## src/rtl/p3p_pkg.sv

```systemverilog
// rtl/p3p_pkg.sv - shared datapath types and SRAM arbiter constants
package p3p_pkg;

    // Signed sample word shared by gdp_controller, normaliser and send
    typedef logic signed [15:0] num;

    // SRAM word address
    typedef logic [20:0] addr_t;

    // Arbiter transaction phases
    typedef enum logic [1:0] {
        IDLE  = 2'd0,
        ISSUE = 2'd1,
        WAIT  = 2'd2,
        DONE  = 2'd3
    } arb_state_t;

    // Requester slots on the arbiter
    localparam int REQ_GDP  = 0;
    localparam int REQ_NORM = 1;
    localparam int REQ_SEND = 2;

endpackage

```

## src/rtl/rr_pick.sv

```systemverilog
// rtl/rr_pick.sv - combinational round-robin priority picker
module rr_pick #(
    parameter int N     = 3,
    parameter int IDX_W = (N > 1) ? $clog2(N) : 1
) (
    input  logic [N-1:0]     i_req,
    input  logic [IDX_W-1:0] i_last,
    output logic [N-1:0]     o_onehot,
    output logic [IDX_W-1:0] o_idx,
    output logic             o_any
);

    logic [IDX_W-1:0] w_cand;

    // Scan upward from the slot after the last winner, wrapping, first hit wins
    always_comb begin
        o_onehot = '0;
        o_idx    = '0;
        o_any    = 1'b0;
        w_cand   = '0;
        for (int k = 1; k <= N; k++) begin
            w_cand = IDX_W'((int'(i_last) + k) % N);
            if (!o_any && i_req[w_cand]) begin
                o_any            = 1'b1;
                o_idx            = w_cand;
                o_onehot[w_cand] = 1'b1;
            end
        end
    end

endmodule

```

## src/rtl/sram_arbiter.sv

```systemverilog
// rtl/sram_arbiter.sv - round-robin request/grant scheduler in front of the SRAM unit
module sram_arbiter
    import p3p_pkg::*;
#(
    parameter int N_REQ   = 3,
    parameter int ADDR_W  = 21,
    parameter int TIMEOUT = 64
) (
    input  logic                    clk,
    input  logic                    reset,
    input  logic [N_REQ-1:0]        req,
    input  logic [N_REQ-1:0]        req_we,
    input  logic [N_REQ*ADDR_W-1:0] req_addr,
    input  logic [N_REQ*16-1:0]     req_wdata,
    output logic [N_REQ-1:0]        gnt,
    output logic [N_REQ-1:0]        done,
    output logic [N_REQ-1:0]        err,
    output logic [15:0]             rdata,
    input  logic                    sram_idle,
    input  logic                    sram_ready,
    input  logic [15:0]             sram_rdata,
    output logic                    read_sram,
    output logic                    write_sram,
    output logic [ADDR_W-1:0]       sram_addr_o,
    output logic [15:0]             sram_wdata_o,
    output logic                    busy
);

    localparam int IDX_W = (N_REQ > 1) ? $clog2(N_REQ) : 1;
    localparam int CNT_W = $clog2(TIMEOUT + 1);

    arb_state_t         r_state;
    arb_state_t         w_next;
    logic [IDX_W-1:0]   r_last_gnt;
    logic               r_we;
    logic [CNT_W-1:0]   r_cnt;

    logic [N_REQ-1:0]   w_pick_onehot;
    logic [IDX_W-1:0]   w_pick_idx;
    logic               w_pick_any;
    logic               w_latch;
    logic               w_finish;
    logic               w_timeout;
    logic [ADDR_W-1:0]  w_sel_addr;
    num                 w_sel_wdata;
    logic               w_sel_we;

    rr_pick #(
        .N     (N_REQ),
        .IDX_W (IDX_W)
    ) u_rr_pick (
        .i_req    (req),
        .i_last   (r_last_gnt),
        .o_onehot (w_pick_onehot),
        .o_idx    (w_pick_idx),
        .o_any    (w_pick_any)
    );

    assign w_sel_addr  = req_addr[w_pick_idx*ADDR_W +: ADDR_W];
    assign w_sel_wdata = req_wdata[w_pick_idx*16 +: 16];
    assign w_sel_we    = req_we[w_pick_idx];
    assign busy        = (r_state != IDLE);

    // State register
    always_ff @(posedge clk or posedge reset) begin
        if (reset) begin
            r_state <= IDLE;
        end else begin
            r_state <= w_next;
        end
    end

    // Next-state decode; sram_ready is only honoured in WAIT, and beats a same-cycle timeout
    always_comb begin
        w_next    = r_state;
        w_latch   = 1'b0;
        w_finish  = 1'b0;
        w_timeout = 1'b0;
        case (r_state)
            IDLE: begin
                if (w_pick_any && sram_idle) begin
                    w_latch = 1'b1;
                    w_next  = ISSUE;
                end
            end
            ISSUE: begin
                w_next = WAIT;
            end
            WAIT: begin
                if (sram_ready) begin
                    w_finish = 1'b1;
                    w_next   = DONE;
                end else if (r_cnt == CNT_W'(TIMEOUT - 1)) begin
                    w_finish  = 1'b1;
                    w_timeout = 1'b1;
                    w_next    = DONE;
                end
            end
            DONE: begin
                w_next = IDLE;
            end
            default: begin
                w_next = IDLE;
            end
        endcase
    end

    // Latch the winner's command and raise its strobe so it is visible during ISSUE
    always_ff @(posedge clk or posedge reset) begin
        if (reset) begin
            r_last_gnt   <= IDX_W'(N_REQ - 1);
            r_we         <= 1'b0;
            sram_addr_o  <= '0;
            sram_wdata_o <= '0;
            read_sram    <= 1'b0;
            write_sram   <= 1'b0;
        end else begin
            read_sram  <= 1'b0;
            write_sram <= 1'b0;
            if (w_latch) begin
                r_last_gnt   <= w_pick_idx;
                r_we         <= w_sel_we;
                sram_addr_o  <= w_sel_addr;
                sram_wdata_o <= w_sel_wdata;
                read_sram    <= ~w_sel_we;
                write_sram   <= w_sel_we;
            end
        end
    end

    // Cycles since the strobe: zero during ISSUE, so the abort lands TIMEOUT cycles after it
    always_ff @(posedge clk or posedge reset) begin
        if (reset) begin
            r_cnt <= '0;
        end else if (w_latch) begin
            r_cnt <= '0;
        end else if ((r_state == ISSUE) || (r_state == WAIT && !w_finish)) begin
            r_cnt <= r_cnt + CNT_W'(1);
        end
    end

    // Grant lifetime, completion/error pulses and read data capture
    always_ff @(posedge clk or posedge reset) begin
        if (reset) begin
            gnt   <= '0;
            done  <= '0;
            err   <= '0;
            rdata <= '0;
        end else begin
            done <= '0;
            err  <= '0;
            if (w_latch) begin
                gnt <= w_pick_onehot;
            end else if (r_state == DONE) begin
                gnt <= '0;
            end
            if (w_finish) begin
                done <= gnt;
                err  <= w_timeout ? gnt : '0;
                if (!w_timeout && !r_we) begin
                    rdata <= sram_rdata;
                end
            end
        end
    end

endmodule

```

## config.mk

```make
export PLATFORM = ihp-sg13g2
export DESIGN_NAME = sram_arbiter
export DESIGN_NICKNAME = d
export VERILOG_FILES = /design/src/rtl/p3p_pkg.sv /design/src/rtl/rr_pick.sv /design/src/rtl/sram_arbiter.sv
export SDC_FILE = /design/constraint.sdc
export NUM_CORES = 1
export LEC_CHECK = 0
export BUFFER_PORTS_ARGS = -buffer_cell sg13g2_buf_2
export CAP_MARGIN = 0
export CORE_MARGIN = 35
export CORE_UTILIZATION = 50
export CTS_CLUSTER_DIAMETER = 50
export CTS_CLUSTER_SIZE = 7
export DETAILED_ROUTE_END_ITERATION = 10
export PLACE_DENSITY = 0.86
export SETUP_SLACK_MARGIN = 0.3
export SLEW_MARGIN = 5
export SYNTH_ARGS = -nofsm -noshare
export SYNTH_HDL_FRONTEND = slang
export SYNTH_SLANG_ARGS = --single-unit
```

## constraint.sdc

```tcl
create_clock -name clk -period 2.95 [get_ports clk]
set_clock_uncertainty 0.2 [all_clocks]
set_input_delay 0.1475 -clock clk [delete_from_list [all_inputs] [get_ports clk]]
set_output_delay 0.1475 -clock clk [all_outputs]
set_load 0.01 [all_outputs]
```

## ihp-sg13g2_excerpts/config.mk

```make
# Excerpt of ihp-sg13g2/config.mk
# The design's config.mk overrides what is set with ?=.
export DONT_USE_CELLS += \
sg13g2_lgcp_1 \
sg13g2_sighold \
sg13g2_slgcp_1 \
sg13g2_dfrbp_2
export MIN_ROUTING_LAYER    ?= Metal2
export MAX_ROUTING_LAYER    ?= Metal5
```

## ihp-sg13g2_excerpts/tech.lef

```lef
# Excerpt of ihp-sg13g2/lef/sg13g2_tech.lef
LAYER Metal1
  TYPE ROUTING ;
  DIRECTION HORIZONTAL ;
  PITCH 0.42 ;
  WIDTH 0.16 ;
END Metal1
LAYER Metal2
  TYPE ROUTING ;
  DIRECTION VERTICAL ;
  PITCH 0.48 ;
  WIDTH 0.20 ;
END Metal2
LAYER Metal3
  TYPE ROUTING ;
  DIRECTION HORIZONTAL ;
  PITCH 0.42 ;
  WIDTH 0.20 ;
END Metal3
LAYER Metal4
  TYPE ROUTING ;
  DIRECTION VERTICAL ;
  PITCH 0.48 ;
  WIDTH 0.20 ;
END Metal4
LAYER Metal5
  TYPE ROUTING ;
  DIRECTION HORIZONTAL ;
  PITCH 0.42 ;
  WIDTH 0.20 ;
END Metal5
# Excerpt of ihp-sg13g2/lef/sg13g2_stdcell.lef
SITE CoreSite
  CLASS CORE ;
  SIZE 0.48 BY 3.78 ;
END CoreSite
```

## ihp-sg13g2_excerpts/setRC.tcl

```tcl
# Excerpt of ihp-sg13g2/setRC.tcl
# Resistance in kohm and capacitance in pF, per um of wire. Final timing uses extracted values instead.
set_layer_rc -layer Metal2 -resistance 2.53519E-03 -capacitance 1.69121E-04
set_layer_rc -layer Metal3 -resistance 1.54329E-03 -capacitance 1.82832E-04
set_layer_rc -layer Metal4 -resistance 6.31424E-04 -capacitance 1.66454E-04
set_layer_rc -layer Metal5 -resistance 6.84051E-04 -capacitance 8.57431E-05
set_wire_rc -signal -resistance 2.07259E-03 -capacitance 1.73072E-04
set_wire_rc -clock -resistance 2.48603E-03 -capacitance 1.44812E-04
```

## ihp-sg13g2_excerpts/cells.lib

```liberty
/* Excerpt of the cell library that the flow read, with its values unchanged. It holds, for a
   selection of cell families, the type with the most instances after synthesis of the first run.
   Some cells of the worst setup path after layout of the first run are included. Delay tables are
   given for some arcs of that path, cut to the rows and columns near its slews and loads. Where
   several tables fit an arc's edges, the slowest sets its delay; tables that set no delay on this
   path are left out. Everything else is left out. */
/* ihp-sg13g2/lib/sg13g2_stdcell_typ_1p20V_25C.lib */
library (sg13g2_stdcell_typ_1p20V_25C) {
  delay_model : table_lookup;
  capacitive_load_unit (1,pf);
  leakage_power_unit : "1pW";
  time_unit : "1ns";
  voltage_unit : "1V";
  input_threshold_pct_fall : 50;
  input_threshold_pct_rise : 50;
  nom_temperature : 25;
  nom_voltage : 1.2;
  output_threshold_pct_fall : 50;
  output_threshold_pct_rise : 50;
  slew_lower_threshold_pct_fall : 20;
  slew_lower_threshold_pct_rise : 20;
  slew_upper_threshold_pct_fall : 80;
  slew_upper_threshold_pct_rise : 80;
  operating_conditions (sg13g2_stdcell_typ_1p20V_25C) {
    process : 1;
    temperature : 25;
    voltage : 1.2;
  }
  lu_table_template (TIMING_DELAY_7x7ds1) {
    variable_1 : input_net_transition;
    variable_2 : total_output_net_capacitance;
  }
  cell (sg13g2_dfrbpq_1) {
    area : 48.9888;
    cell_leakage_power : 510.516;
    pin (Q) {
      direction : "output";
      function : "IQ";
      timing () {
        related_pin : "CLK";
        timing_sense : non_unate;
        timing_type : rising_edge;
        cell_rise (TIMING_DELAY_7x7ds1) {
          index_1 ("0.0186, 0.0966, 0.174");
          index_2 ("0.001, 0.0234");
          values ( \
            "0.156312, 0.221556", \
            "0.193883, 0.259702", \
            "0.219552, 0.28525" \
          );
        }
      }
    }
    pin (CLK) {
      direction : "input";
      capacitance : 0.00276968;
    }
    pin (D) {
      direction : "input";
      capacitance : 0.00141962;
    }
    pin (RESET_B) {
      direction : "input";
      capacitance : 0.00508666;
    }
    ff (IQ,IQN) {
      clear : "RESET_B'";
      clocked_on : "CLK";
      next_state : "D";
    }
  }
  cell (sg13g2_dlygate4sd3_1) {
    area : 16.3296;
    pin (X) {
      direction : "output";
      function : "A";
      timing () {
        related_pin : "A";
        timing_sense : positive_unate;
        timing_type : combinational;
        cell_rise (TIMING_DELAY_7x7ds1) {
          index_1 ("0.0966, 0.174, 0.3294");
          index_2 ("0.001, 0.0234, 0.039");
          values ( \
            "0.385669, 0.463611, 0.508373", \
            "0.415674, 0.493533, 0.53849", \
            "0.461351, 0.539393, 0.584227" \
          );
        }
      }
    }
    pin (A) {
      direction : "input";
      capacitance : 0.00150175;
    }
  }
  cell (sg13g2_inv_1) {
    area : 5.4432;
    cell_leakage_power : 63.0032;
    pin (Y) {
      direction : "output";
      function : "!(A)";
    }
    pin (A) {
      direction : "input";
      capacitance : 0.00286745;
    }
  }
  cell (sg13g2_mux2_1) {
    area : 18.144;
    cell_leakage_power : 246.339;
    pin (X) {
      direction : "output";
      function : "(!S*A0)+(S*A1)";
      timing () {
        related_pin : "S";
        timing_sense : negative_unate;
        timing_type : combinational;
        when : "(A0 * !A1)";
        cell_fall (TIMING_DELAY_7x7ds1) {
          index_1 ("0.174, 0.3294");
          index_2 ("0.001, 0.0234");
          values ( \
            "0.193266, 0.259153", \
            "0.223782, 0.289763" \
          );
        }
      }
    }
    pin (A0) {
      direction : "input";
      capacitance : 0.00278055;
    }
    pin (A1) {
      direction : "input";
      capacitance : 0.00288461;
    }
    pin (S) {
      direction : "input";
      capacitance : 0.00505031;
    }
  }
  cell (sg13g2_nor2b_1) {
    area : 9.072;
    pin (Y) {
      direction : "output";
      function : "!(A+!B_N)";
      timing () {
        related_pin : "A";
        timing_sense : negative_unate;
        timing_type : combinational;
        cell_fall (TIMING_DELAY_7x7ds1) {
          index_1 ("0.0186, 0.0966, 0.174");
          index_2 ("0.001, 0.0234");
          values ( \
            "0.0218649, 0.0737125", \
            "0.0430792, 0.119788", \
            "0.0544813, 0.15415" \
          );
        }
      }
      timing () {
        related_pin : "B_N";
        timing_sense : positive_unate;
        timing_type : combinational;
        cell_rise (TIMING_DELAY_7x7ds1) {
          index_1 ("0.0186, 0.0966, 0.174");
          index_2 ("0.039, 0.0648, 0.108");
          values ( \
            "0.292994, 0.441362, 0.689935", \
            "0.327056, 0.475574, 0.724119", \
            "0.348764, 0.49739, 0.746092" \
          );
        }
      }
    }
    pin (A) {
      direction : "input";
      capacitance : 0.00292348;
    }
    pin (B_N) {
      direction : "input";
      capacitance : 0.00226593;
    }
  }
  cell (sg13g2_o21ai_1) {
    area : 9.072;
    cell_leakage_power : 126.64;
    pin (Y) {
      direction : "output";
      function : "!((A1+A2)*B1)";
      timing () {
        related_pin : "A2";
        timing_sense : negative_unate;
        timing_type : combinational;
        cell_rise (TIMING_DELAY_7x7ds1) {
          index_1 ("0.0186, 0.0966, 0.174");
          index_2 ("0.001, 0.0234, 0.039");
          values ( \
            "0.0584838, 0.216364, 0.323736", \
            "0.0878974, 0.251992, 0.359716", \
            "0.108542, 0.286795, 0.394957" \
          );
        }
      }
    }
    pin (A1) {
      direction : "input";
      capacitance : 0.00337155;
    }
    pin (A2) {
      direction : "input";
      capacitance : 0.0033406;
    }
    pin (B1) {
      direction : "input";
      capacitance : 0.00320963;
    }
  }
}
```

# --- Cells and area after synthesis of the first run, for the excerpt's cell types ---
synth_cell_usage:
  columns: ["lib_cell", "count", "area_um2"]
  rows:
  - ["inv_1", 88, 479.0]
  - ["dfrbpq_1", 76, 3723.1]
  - ["mux2_1", 54, 979.8]
  - ["o21ai_1", 52, 471.7]
  - ["nor2b_1", 5, 45.4]
  - ["types not in the excerpt (22)", 121, 1381.1]
  - ["total", 396, 7080.1]

# --- Slew, load and delay along the final worst setup path of the first run ---
# Extracted parasitics: loads include the wires, and delays are computed at the effective capacitance, not at the whole load.
layout_launch:
  path_type: "reg-to-reg"
  launch_clock_arrival_ns: 0.3328
layout_arcs:
  columns: ["lib_cell", "arc", "edge_in_out", "wire_delay_in_ns", "in_slew_ns", "load_pF", "arc_delay_ns"]
  rows:
  - ["dfrbpq_1", "CLK->Q", "rise->rise", 0.0000, 0.0339, 0.0233, 0.2286]
  - ["nor2b_1", "A->Y", "rise->fall", 0.0003, 0.1007, 0.0085, 0.0698]
  - ["o21ai_1", "A2->Y", "fall->rise", 0.0000, 0.0473, 0.0034, 0.0868]
  - ["nor2b_1", "B_N->Y", "rise->rise", 0.0000, 0.0734, 0.0542, 0.4035]
  - ["buf_2", "A->X", "rise->rise", 0.0008, 0.4517, 0.0428, 0.2448]
  - ["buf_1", "A->X", "rise->rise", 0.0004, 0.1049, 0.0534, 0.2349]
  - ["mux2_1", "S->X", "rise->fall", 0.0009, 0.2221, 0.0059, 0.2170]
  - ["o21ai_1", "A2->Y", "fall->rise", 0.0001, 0.0420, 0.0085, 0.1211]
  - ["dlygate4sd3_1", "A->X", "rise->rise", 0.0001, 0.1240, 0.0036, 0.4053]
layout_capture:
  t_arrival_ns: 2.3472
  required_time_ns: 2.9644
  path_slack_ns: 0.6172

==> metrics, run 1 <==
max-fanout violation count=1; DIE AREA=0.0357 mm²; GRT Total Usage=under 10%; drt drc=0; syn nets=about 530; CTS tree=done; Lkg Pwr=~270 nW; Tapcells=0; sum of buffers and inverters on the critical path=3; Max Buffers Root-to-Sink=2; startpoint types=register; f_max=between 0.4 and 0.5 GHz; final-report setup violation count=0; worst r2r src=r_last_gnt[0]; 1st-iter DRT viols=271; IO Count=202; Routed WL=roughly 25 mm; Slew @ Worst Pin=between 0.4 and 0.5 ns; area growth from synthesis to layout=54.1%; Peak supply drop=5.08 mV; number of port buffers=between 200 and 250; DP HPWL=18.1 mm; delay-heaviest family, CP=buffers and inverters; critical path fanouts, max=8; pre-CTS setup slack=about 1.0 ns; ANT nets after route=0; Crit path largest cell delay=a little over 0.4 ns; Via density=between 5 and 6; crit path kind=register to register; first-pass GRT wire length=~36 mm; Setup crit end kind=register; setup slack after layout=0.617 ns; Max stage delay cell, worst path=dlygate4sd3_1; CTS Sinks=between 70 and 80; worst reg-to-reg path cell count=8; hold path depth=5; Hold Buf Count CTS=100; Root Buffer=buf_4; First-pass DRT Iterations=4; Seq/Total Area, Yosys=a little over half; failing checks=max-fanout violations; relative slew slack=approximately four fifths; proportion of layout cells with a drive suffix above 1=31.9%; CTS buffer count=17; worst reg2reg path endpoint=sram_wdata_o[6]; Die H=roughly 190 µm; largest net degree at the start of global routing=17; wire length per cell=approximately 34 µm; number of distinct library cells after synthesis=27; Seq cells post-synth=76; cts repair resizes=0; # nets final=between 800 and 900; vias post-DR=around 4,300; reg-to-reg slack, setup=around 0.62 ns; count of final hold-check violations=0; Post-CTS Setup Bufs=0; Ant. Diodes=0; fin util=81.1%; RSZ-0062 raised after global routing=no; core footprint=0.0134 mm²; final count of pins violating max slew=0; mean cell area of the mapped netlist=around 18 µm²; # H-tree levels=4; WHS Endpoint=gnt[1]; Mapped Cells=roughly 400; die width=between 150 and 200 µm; Cell Area, Synth=between 0.007 and 0.008 mm²; critical-path cell list=nor2b_1, o21ai_1, nor2b_1, buf_2, buf_1, mux2_1, o21ai_1, dlygate4sd3_1; Arr. time, crit path=around 2.4 ns; Final Cycle Share=around four fifths; grt ovf=0; fin crit period=between 2 and 2.5 ns; max-cap violation count=0; WP data required=roughly 3 ns; worst hold path type=input pin to register; starting density of the core=between 50 and 60%; status=finished with violations; hold_sp=req[1]; vias in the first global route=4,282; power per standard cell area=just over 400 mW/mm²; Reg clk slew, reported paths=about 0.030 ns; Clock Latency Late Sink=between 0.3 and 0.4 ns; gpl congestion=0.625; total power=around 4.4 mW; Final TNS setup=0 ns; area of the multi-input gates=about 0.0026 mm²; Rows=30; Storage cell area=roughly 0.0037 mm²; antenna violations before repair=0; Ys Warns=1; Fillers=approximately 480
## layer usage
layer,routed length (µm),GRT usage [%]
Metal3,9870,12.8
Metal2,13200,24.3
Metal4,1810,0.771
Metal5,0,0
## power by group
group / switching [mW] / total, mW / internal (mW)
combinational: 0.667 / 1.58 / 0.916
clock: 0.276 / 0.688 / 0.412
sequential: 0.172 / 2.15 / 1.98
total: 1.11 / 4.42 / 3.31
## Yosys cell counts, drive strengths merged
cell type | instances | area share [%]
a21o | 3 | 0.54
a21oi | 11 | 1.9
a221oi | 2 | 0.41
a22oi | 40 | 6.1
and2 | 9 | 1.2
and3 | 1 | 0.18
buf | 21 | 4.4
dfrbpq | 76 | 53
inv | 88 | 6.8
mux2 | 54 | 14
nand2 | 8 | 0.87
nand2b | 2 | 0.26
nand3 | 2 | 0.26
nand4 | 3 | 0.46
nor2 | 4 | 0.41
nor2b | 5 | 0.64
nor3 | 6 | 0.87
o21ai | 52 | 6.7
or2 | 2 | 0.26
or3 | 6 | 1.2
xor2 | 1 | 0.21
## worst register-to-register path: stages, from the launching register on
cell           delay (ns)
dfrbpq_1             0.23
nor2b_1              0.07
o21ai_1              0.09
nor2b_1              0.40
buf_2                0.25
buf_1                0.24
mux2_1               0.22
o21ai_1              0.12
dlygate4sd3_1        0.41
## logic make-up (layout without fill, tap and decap cells)
| group | count (synthesis) | count (layout) | synth area share (%) |
|---|---|---|---|
| buf+inv | 109 | 447 | 11.2 |
| simple gates | 48 | 48 | 6.59 |
| flops | 76 | 76 | 52.6 |
| xor+xnor | 1 | 1 | 0.205 |
| mux | 54 | 54 | 13.8 |
| compound gates | 108 | 108 | 15.6 |
## metrics by stage
step                hold slack [ns]  cell area [µm²]  cells
floorplan                    0.0590             7080    396
global placement              0.100             8860    613
detailed placement            0.106             8860    613
CTS                          0.0105            10900    734
global route                 0.0404            10900    734
finish                       0.0366            10900    734
## layout make-up
type | instances | area share [%]
Timing Repair Buffer | 338 | 34.2
Clock buffer | 17 | 3.59
Sequential cell | 76 | 34.1
Clock inverter | 4 | 0.200
Inverter | 88 | 4.39
Multi-Input combinational cell | 211 | 23.5
## worst max-delay path by stage
stage / from / endpoint / slack, ns / cells after the start
floorplan: reset / done[0] / 1.07 / 1
global placement: req[0] / sram_addr_o[9] / 1.11 / 8
detailed placement: req[0] / sram_addr_o[6] / 1.03 / 8
CTS: r_last_gnt[0] / sram_wdata_o[6] / 0.68 / 8
global route: r_last_gnt[0] / sram_wdata_o[6] / 0.49 / 8
finish: r_last_gnt[0] / sram_wdata_o[6] / 0.62 / 8
## state kept, by name, indices dropped and copies added (netlist names), 2 cells and up
| signal | cells |
|---|---|
| sram_wdata_o | 16 |
| gnt | 3 |
| sram_addr_o | 21 |
| done | 3 |
| r_cnt | 7 |
| err | 3 |
| r_state | 2 |
| r_last_gnt | 2 |
| rdata | 16 |
## cells in the final DEF, fill, tap and decap left out, types with 7 or more instances in the layout
cell type and n:
and2_1 9, dlygate4sd3_1 100, nand2_1 7, inv_1 92, a22oi_1 40, buf_1 36, buf_8 16, o21ai_1 52
dfrbpq_1 76, buf_2 202, mux2_1 54
No activity file was read; power rests on OpenSTA's default activity.
==> run 2, diff against run 1 <==
--- a/config.mk
+++ b/config.mk
@@ -8,11 +8,11 @@
 export BUFFER_PORTS_ARGS = -buffer_cell sg13g2_buf_2
 export CAP_MARGIN = 0
 export CORE_MARGIN = 35
-export CORE_UTILIZATION = 50
+export CORE_UTILIZATION = 44
 export CTS_CLUSTER_DIAMETER = 50
 export CTS_CLUSTER_SIZE = 7
 export DETAILED_ROUTE_END_ITERATION = 10
-export PLACE_DENSITY = 0.86
+export PLACE_DENSITY = 0.81
 export SETUP_SLACK_MARGIN = 0.3
 export SLEW_MARGIN = 5
 export SYNTH_ARGS = -nofsm -noshare
==> constraint.sdc (replaced) <==
create_clock -name clk -period 2.1 [get_ports clk]
set_clock_uncertainty 0.2 [all_clocks]
set_input_delay 0.105 -clock clk [delete_from_list [all_inputs] [get_ports clk]]
set_output_delay 0.105 -clock clk [all_outputs]
set_load 0.01 [all_outputs]
==> metrics, run 2 (same netlist as run 1, synthesis figures left out) <==
WHS Endpoint=gnt[2]; Reg clk slew, reported paths=0.03 ns (about the same); Rows=32 (+6.7%); reg-to-reg slack, setup=0.39 ns (-0.22 ns); Max Buffers Root-to-Sink=2 (unchanged); placed insts=623 (+1.6%); Setup crit end kind=register; Final TNS setup=0 ns (unchanged); status=finished with violations; Die H=197 µm (+4.2%); drt drc=0 (unchanged); Seq pwr share=50.8% (+2.1 points); Root Buffer=buf_4; vias post-DR=4,631 (+7.8%); Via density=5.85 (about the same); Slew @ Worst Pin=0.258 ns (-0.194 ns); Comb pwr share=33.2% (-2.6 points); first-pass GRT wire length=37.3 mm (+5.1%); fin crit period=1.71 ns (-0.625 ns); core footprint=0.0153 mm² (+14%); DIE AREA=0.0388 mm² (+8.5%); sum of buffers and inverters on the critical path=2 (-1); max reg flops=21 (unchanged); die width=197 µm (+4.2%); Crit path largest cell delay=0.39 ns (-0.02 ns); Sw Share=26.2% (+0.96 points); worst r2r src=r_last_gnt[0]; Max stage delay cell, worst path=dlygate4sd3_1; pre-CTS setup slack=0.446 ns (-0.581 ns); area growth from synthesis to layout=66.5%; # nets final=926 (+6.6%); switching pwr=1.56 mW (+40%); antenna violations before repair=0 (unchanged); max-cap violation count=0 (unchanged); Routed WL=27.4 mm (+9.8%); Arr. time, crit path=1.71 ns (-0.64 ns); power per standard cell area=506 mW/mm² (+25%); worst hold path type=input pin to register; post-place instance area=0.00899 mm² (+1.4%); Clk pwr share=16.0% (+0.5 points); gpl congestion=0.612 (-2.2%); total power=5.96 mW (+35%); CTS buffer count=17 (unchanged); Final Cycle Share=81.3% (+2.2 points); IO Count=202 (unchanged); starting density of the core=46.2% (-6.5 points); fin util=76.9% (-4.2 points); Tapcells=0 (unchanged); startpoint types=register; hold slack=0.0475 ns (+0.0109 ns); number of port buffers=201 (unchanged); largest net degree at the start of global routing=17 (unchanged); count of final hold-check violations=0 (unchanged); relative slew slack=89.7% (+7.7 points); GRT Total Usage=8.83% (-0.33 points); Lkg Pwr=357 nW (+32%); proportion of layout cells with a drive suffix above 1=31.4% (-0.53 points); First-pass DRT Iterations=5 (+1); Int Power=4.40 mW (+33%); hold path depth=6 (+1); critical path fanouts, max=8 (unchanged); biggest registers after layout=sram_addr_o: 21 flops, rdata: 16 flops, sram_wdata_o: 16 flops; max-fanout violation count=1 (unchanged); 1st-iter DRT viols=323 (+19%); critical-path cell list=nor2b_1, o21ai_1, nor2b_2, buf_8, mux2_1, dlygate4sd3_1, o21ai_1; Peak supply drop=8.74 mV (+72%); worst reg-to-reg path cell count=7 (-1); wire length per cell=34.6 µm (+1.9%); ANT nets after route=0 (unchanged); DP HPWL=18.1 mm (+0.21%); worst reg2reg path endpoint=sram_wdata_o[6]; final-report setup violation count=0 (unchanged); WP data required=2.10 ns (-0.86 ns); leading cell type in the layout, fill and taps excluded=buf_2; delay-heaviest family, CP=buffers and inverters; failing checks=max-fanout violations; grt ovf=0 (unchanged); Fillers=556 (+15%); largest register by flop count=sram_addr_o; CTS Sinks=76 (unchanged); f_max=0.586 GHz (+37%); hold_sp=req[0]; most used cell, CP=o21ai_1; setup slack after layout=0.393 ns (-0.225 ns); vias in the first global route=4,424 (+3.3%); final count of pins violating max slew=0 (unchanged); Post-Layout Cell Count=791 (+7.8%); crit path kind=register to register; # H-tree levels=4 (unchanged); RSZ-0062 raised after global routing=no; Ant. Diodes=0 (unchanged); CTS tree=done; final instance area=0.0118 mm² (+8.1%); commonest cells after routing, fill and taps aside=buf_2 (210), dlygate4sd3_1 (143), inv_1 (91); Clock Latency Late Sink=0.33 ns (about the same)
-- run 2: cell count changes in the layout (fill, tap and decap cells not counted), moves of 2 or more --
| cell | before | now |
|---|---|---|
| dlygate4sd3_1 | 100 | 143 |
| buf_1 | 36 | 38 |
| buf_2 | 202 | 210 |
| buf_8 | 16 | 19 |
-- run 2: layer usage --
layer	wire (µm)	track usage, %	vias up
Metal4	2460	1.44	2
Metal1	-	-	2178
Metal5	13	0	-
Metal3	10300	12.1	275
Metal2	14600	23.1	2176
-- run 2: how the worst max path moves through the flow --
stage / start / to / depth (start not counted)
2_1_floorplan: r_cnt[0] / r_cnt[6] / 6
3_3_place_gp: req[0] / sram_addr_o[15] / 8
3_5_place_dp: r_last_gnt[0] / sram_addr_o[15] / 7
4_1_cts: r_last_gnt[0] / r_we / 6
5_1_grt: req[2] / sram_wdata_o[10] / 9
6_report: r_last_gnt[0] / sram_wdata_o[6] / 7
-- run 2: timing repair --
item                                    CTS  global route
gates resized for setup                   0             3
hold buffers                            130            13
endpoints found under the setup margin    0            18
endpoints found under the hold margin    75            13
setup buffers                             0             4
-- run 2: final cells by class --
| type | instances | area [µm²] | share of cell area (%) |
|---|---|---|---|
| Multi-Input combinational cell | 211 | 2570 | 21.8 |
| Clock inverter | 4 | 21.8 | 0.185 |
| Sequential cell | 76 | 3720 | 31.6 |
| Timing Repair Buffer | 395 | 4600 | 39.0 |
| Clock buffer | 17 | 392 | 3.32 |
| Inverter | 88 | 481 | 4.08 |
-- run 2: power groups by stage --
stage                     registers, mW  clock network (mW)  logic (mW)
final                              3.03               0.954        1.98
after detailed placement           3.03                   0        1.67
after global placement             3.01                   0        1.62
after CTS                          3.02               0.967        1.89
after floorplan                    3.09                   0       0.860
after global routing               3.07                1.02        2.14
-- run 2: tightest hold or removal path, cell delays in order --
cell,delay (ns)
buf_2,0.07
nor3_1,0.07
nor3_1,0.13
nor2_1,0.08
nand2_1,0.05
o21ai_1,0.04
==> run 3, diff against run 2 <==
--- a/config.mk
+++ b/config.mk
@@ -8,11 +8,11 @@
 export BUFFER_PORTS_ARGS = -buffer_cell sg13g2_buf_2
 export CAP_MARGIN = 0
 export CORE_MARGIN = 35
-export CORE_UTILIZATION = 44
+export CORE_UTILIZATION = 48
 export CTS_CLUSTER_DIAMETER = 50
 export CTS_CLUSTER_SIZE = 7
 export DETAILED_ROUTE_END_ITERATION = 10
-export PLACE_DENSITY = 0.81
+export PLACE_DENSITY = 0.84
 export SETUP_SLACK_MARGIN = 0.3
 export SLEW_MARGIN = 5
 export SYNTH_ARGS = -nofsm -noshare
==> constraint.sdc (replaced) <==
create_clock -name clk -period 1.6 [get_ports clk]
set_clock_uncertainty 0.2 [all_clocks]
set_input_delay 0.08 -clock clk [delete_from_list [all_inputs] [get_ports clk]]
set_output_delay 0.08 -clock clk [all_outputs]
set_load 0.01 [all_outputs]
==> metrics, run 3 (same netlist as run 1, synthesis figures left out) <==
gpl congestion=0.641 (+4.8%); WP data required=1.59 ns (-0.51 ns); setup slack after layout=0.0383 ns (-0.354 ns); IO Count=202 (unchanged); Final TNS setup=0 ns (unchanged); Ant. Diodes=0 (unchanged); hold path depth=3 (-3); CTS tree=done; worst hold path type=input pin to register; max reg flops=21 (unchanged); worst reg-to-reg path cell count=8 (+1); first-pass GRT wire length=44.4 mm (+19%); hold_sp=sram_rdata[8]; WHS Endpoint=rdata[8]; startpoint types=register; Comb pwr share=37.3% (+4.1 points); largest register by flop count=sram_addr_o; Lkg Pwr=283 nW (-21%); Tapcells=0 (unchanged); die width=191 µm (-2.7%); GRT Total Usage=11.4% (+2.5 points); Rows=31 (-3.1%); worst r2r src=r_last_gnt[0]; f_max=0.640 GHz (+9.3%); Max Buffers Root-to-Sink=2 (unchanged); largest net degree at the start of global routing=17 (unchanged); max-cap violation count=0 (unchanged); starting density of the core=50.0% (+3.8 points); vias in the first global route=4,987 (+13%); Via density=6.90 (+18%); Root Buffer=buf_4; final-report setup violation count=0 (unchanged); antenna violations before repair=0 (unchanged); post-place instance area=0.00905 mm² (+0.71%); # H-tree levels=4 (unchanged); status=finished with violations; core footprint=0.0142 mm² (-7.5%); switching pwr=2.59 mW (+66%); area growth from synthesis to layout=74.9%; final instance area=0.0124 mm² (+5.0%); max-fanout violation count=1 (unchanged); commonest cells after routing, fill and taps aside=buf_2 (218), dlygate4sd3_1 (136), inv_1 (90); vias post-DR=5,688 (+23%); Clock Latency Late Sink=0.35 ns (+0.02 ns); critical path fanouts, max=8 (unchanged); Setup crit end kind=register; CTS buffer count=17 (unchanged); worst reg2reg path endpoint=sram_addr_o[6]; Seq pwr share=47.2% (-3.6 points); DIE AREA=0.0367 mm² (-5.4%); hold slack=0.0915 ns (+0.0440 ns); Peak supply drop=8.54 mV (-2.3%); Int Power=5.98 mW (+36%); Clk pwr share=15.5% (-0.5 points); failing checks=max-fanout violations; count of final hold-check violations=0 (unchanged); power per standard cell area=692 mW/mm² (+37%); relative slew slack=81.6% (-8.1 points); # nets final=959 (+3.6%); wire length per cell=44.7 µm (+29%); RSZ-0062 raised after global routing=yes; leading cell type in the layout, fill and taps excluded=buf_2; Arr. time, crit path=1.55 ns (-0.16 ns); reg-to-reg slack, setup=0.04 ns (-0.35 ns); 1st-iter DRT viols=606 (+88%); fin util=87.4% (+10 points); final count of pins violating max slew=0 (unchanged); biggest registers after layout=sram_addr_o: 21 flops, rdata: 16 flops, sram_wdata_o: 16 flops; CTS Sinks=76 (unchanged); Final Cycle Share=97.6% (+16 points); grt ovf=0 (unchanged); Routed WL=36.8 mm (+35%); fin crit period=1.56 ns (-0.146 ns); pre-CTS setup slack=0.0896 ns (-0.356 ns); Reg clk slew, reported paths=0.04 ns (about the same); First-pass DRT Iterations=5 (unchanged); proportion of layout cells with a drive suffix above 1=35.3% (+4.0 points); Die H=191 µm (-2.7%); placed insts=628 (+0.80%); crit path kind=register to register; ANT nets after route=0 (unchanged); Slew @ Worst Pin=0.461 ns (+0.203 ns); Sw Share=30.2% (+4.1 points); total power=8.57 mW (+44%); Post-Layout Cell Count=824 (+4.2%); drt drc=0 (unchanged); number of port buffers=201 (unchanged); DP HPWL=18.2 mm (+0.36%)
## run 3: timing repair
action | in CTS | in global routing
hold buffers | 134 | 2
endpoints found under the hold margin | 79 | 2
endpoints found under the setup margin | 63 | 68
gates resized for setup | 39 | 35
pin swaps | 8 | 24
setup buffers | 17 | 22
gates cloned | 0 | 0
## run 3: per-layer routing
layer	vias up	global-route usage, %	wire length (µm)
Metal1	2250	-	-
Metal2	2662	29.3	16000
Metal3	733	15.1	13900
Metal4	43	2.85	6700
Metal5	-	0	297
## run 3: worst max path at each step
stage | from | end | slack (ns) | depth (start not counted)
after floorplan | r_last_gnt[0] | sram_addr_o[0] | 0.30 | 7
after global placement | r_last_gnt[0] | sram_wdata_o[6] | 0.17 | 7
after detailed placement | r_last_gnt[0] | sram_wdata_o[6] | 0.09 | 7
after CTS | r_last_gnt[0] | read_sram | 0.27 | 8
after global routing | r_last_gnt[0] | sram_addr_o[8] | -0.02 | 8
final | r_last_gnt[0] | sram_addr_o[6] | 0.04 | 8
## run 3: cell type report
| type | instances | area (µm²) |
|---|---|---|
| Clock inverter | 4 | 21.8 |
| Timing Repair Buffer | 428 | 5130 |
| Sequential cell | 76 | 3740 |
| Clock buffer | 17 | 392 |
| Multi-Input combinational cell | 211 | 2620 |
| Inverter | 88 | 483 |
| Fill cell | 326 | 1790 |
## run 3: power by group through the flow
stage	combinational [mW]	sequential (mW)	clock (mW)
6_report	3.20	4.04	1.33
5_1_grt	3.34	4.08	1.39
4_1_cts	2.56	3.98	1.26
3_5_place_dp	2.22	3.99	0
3_3_place_gp	2.14	3.95	0
2_1_floorplan	1.13	4.05	0
## run 3: critical path: stages, from the launching register on
cell,delay [ns]
dfrbpq_2,0.21
nor2b_2,0.10
a221oi_1,0.16
buf_1,0.11
inv_1,0.08
nand2_2,0.17
buf_8,0.14
buf_8,0.09
o21ai_1,0.15
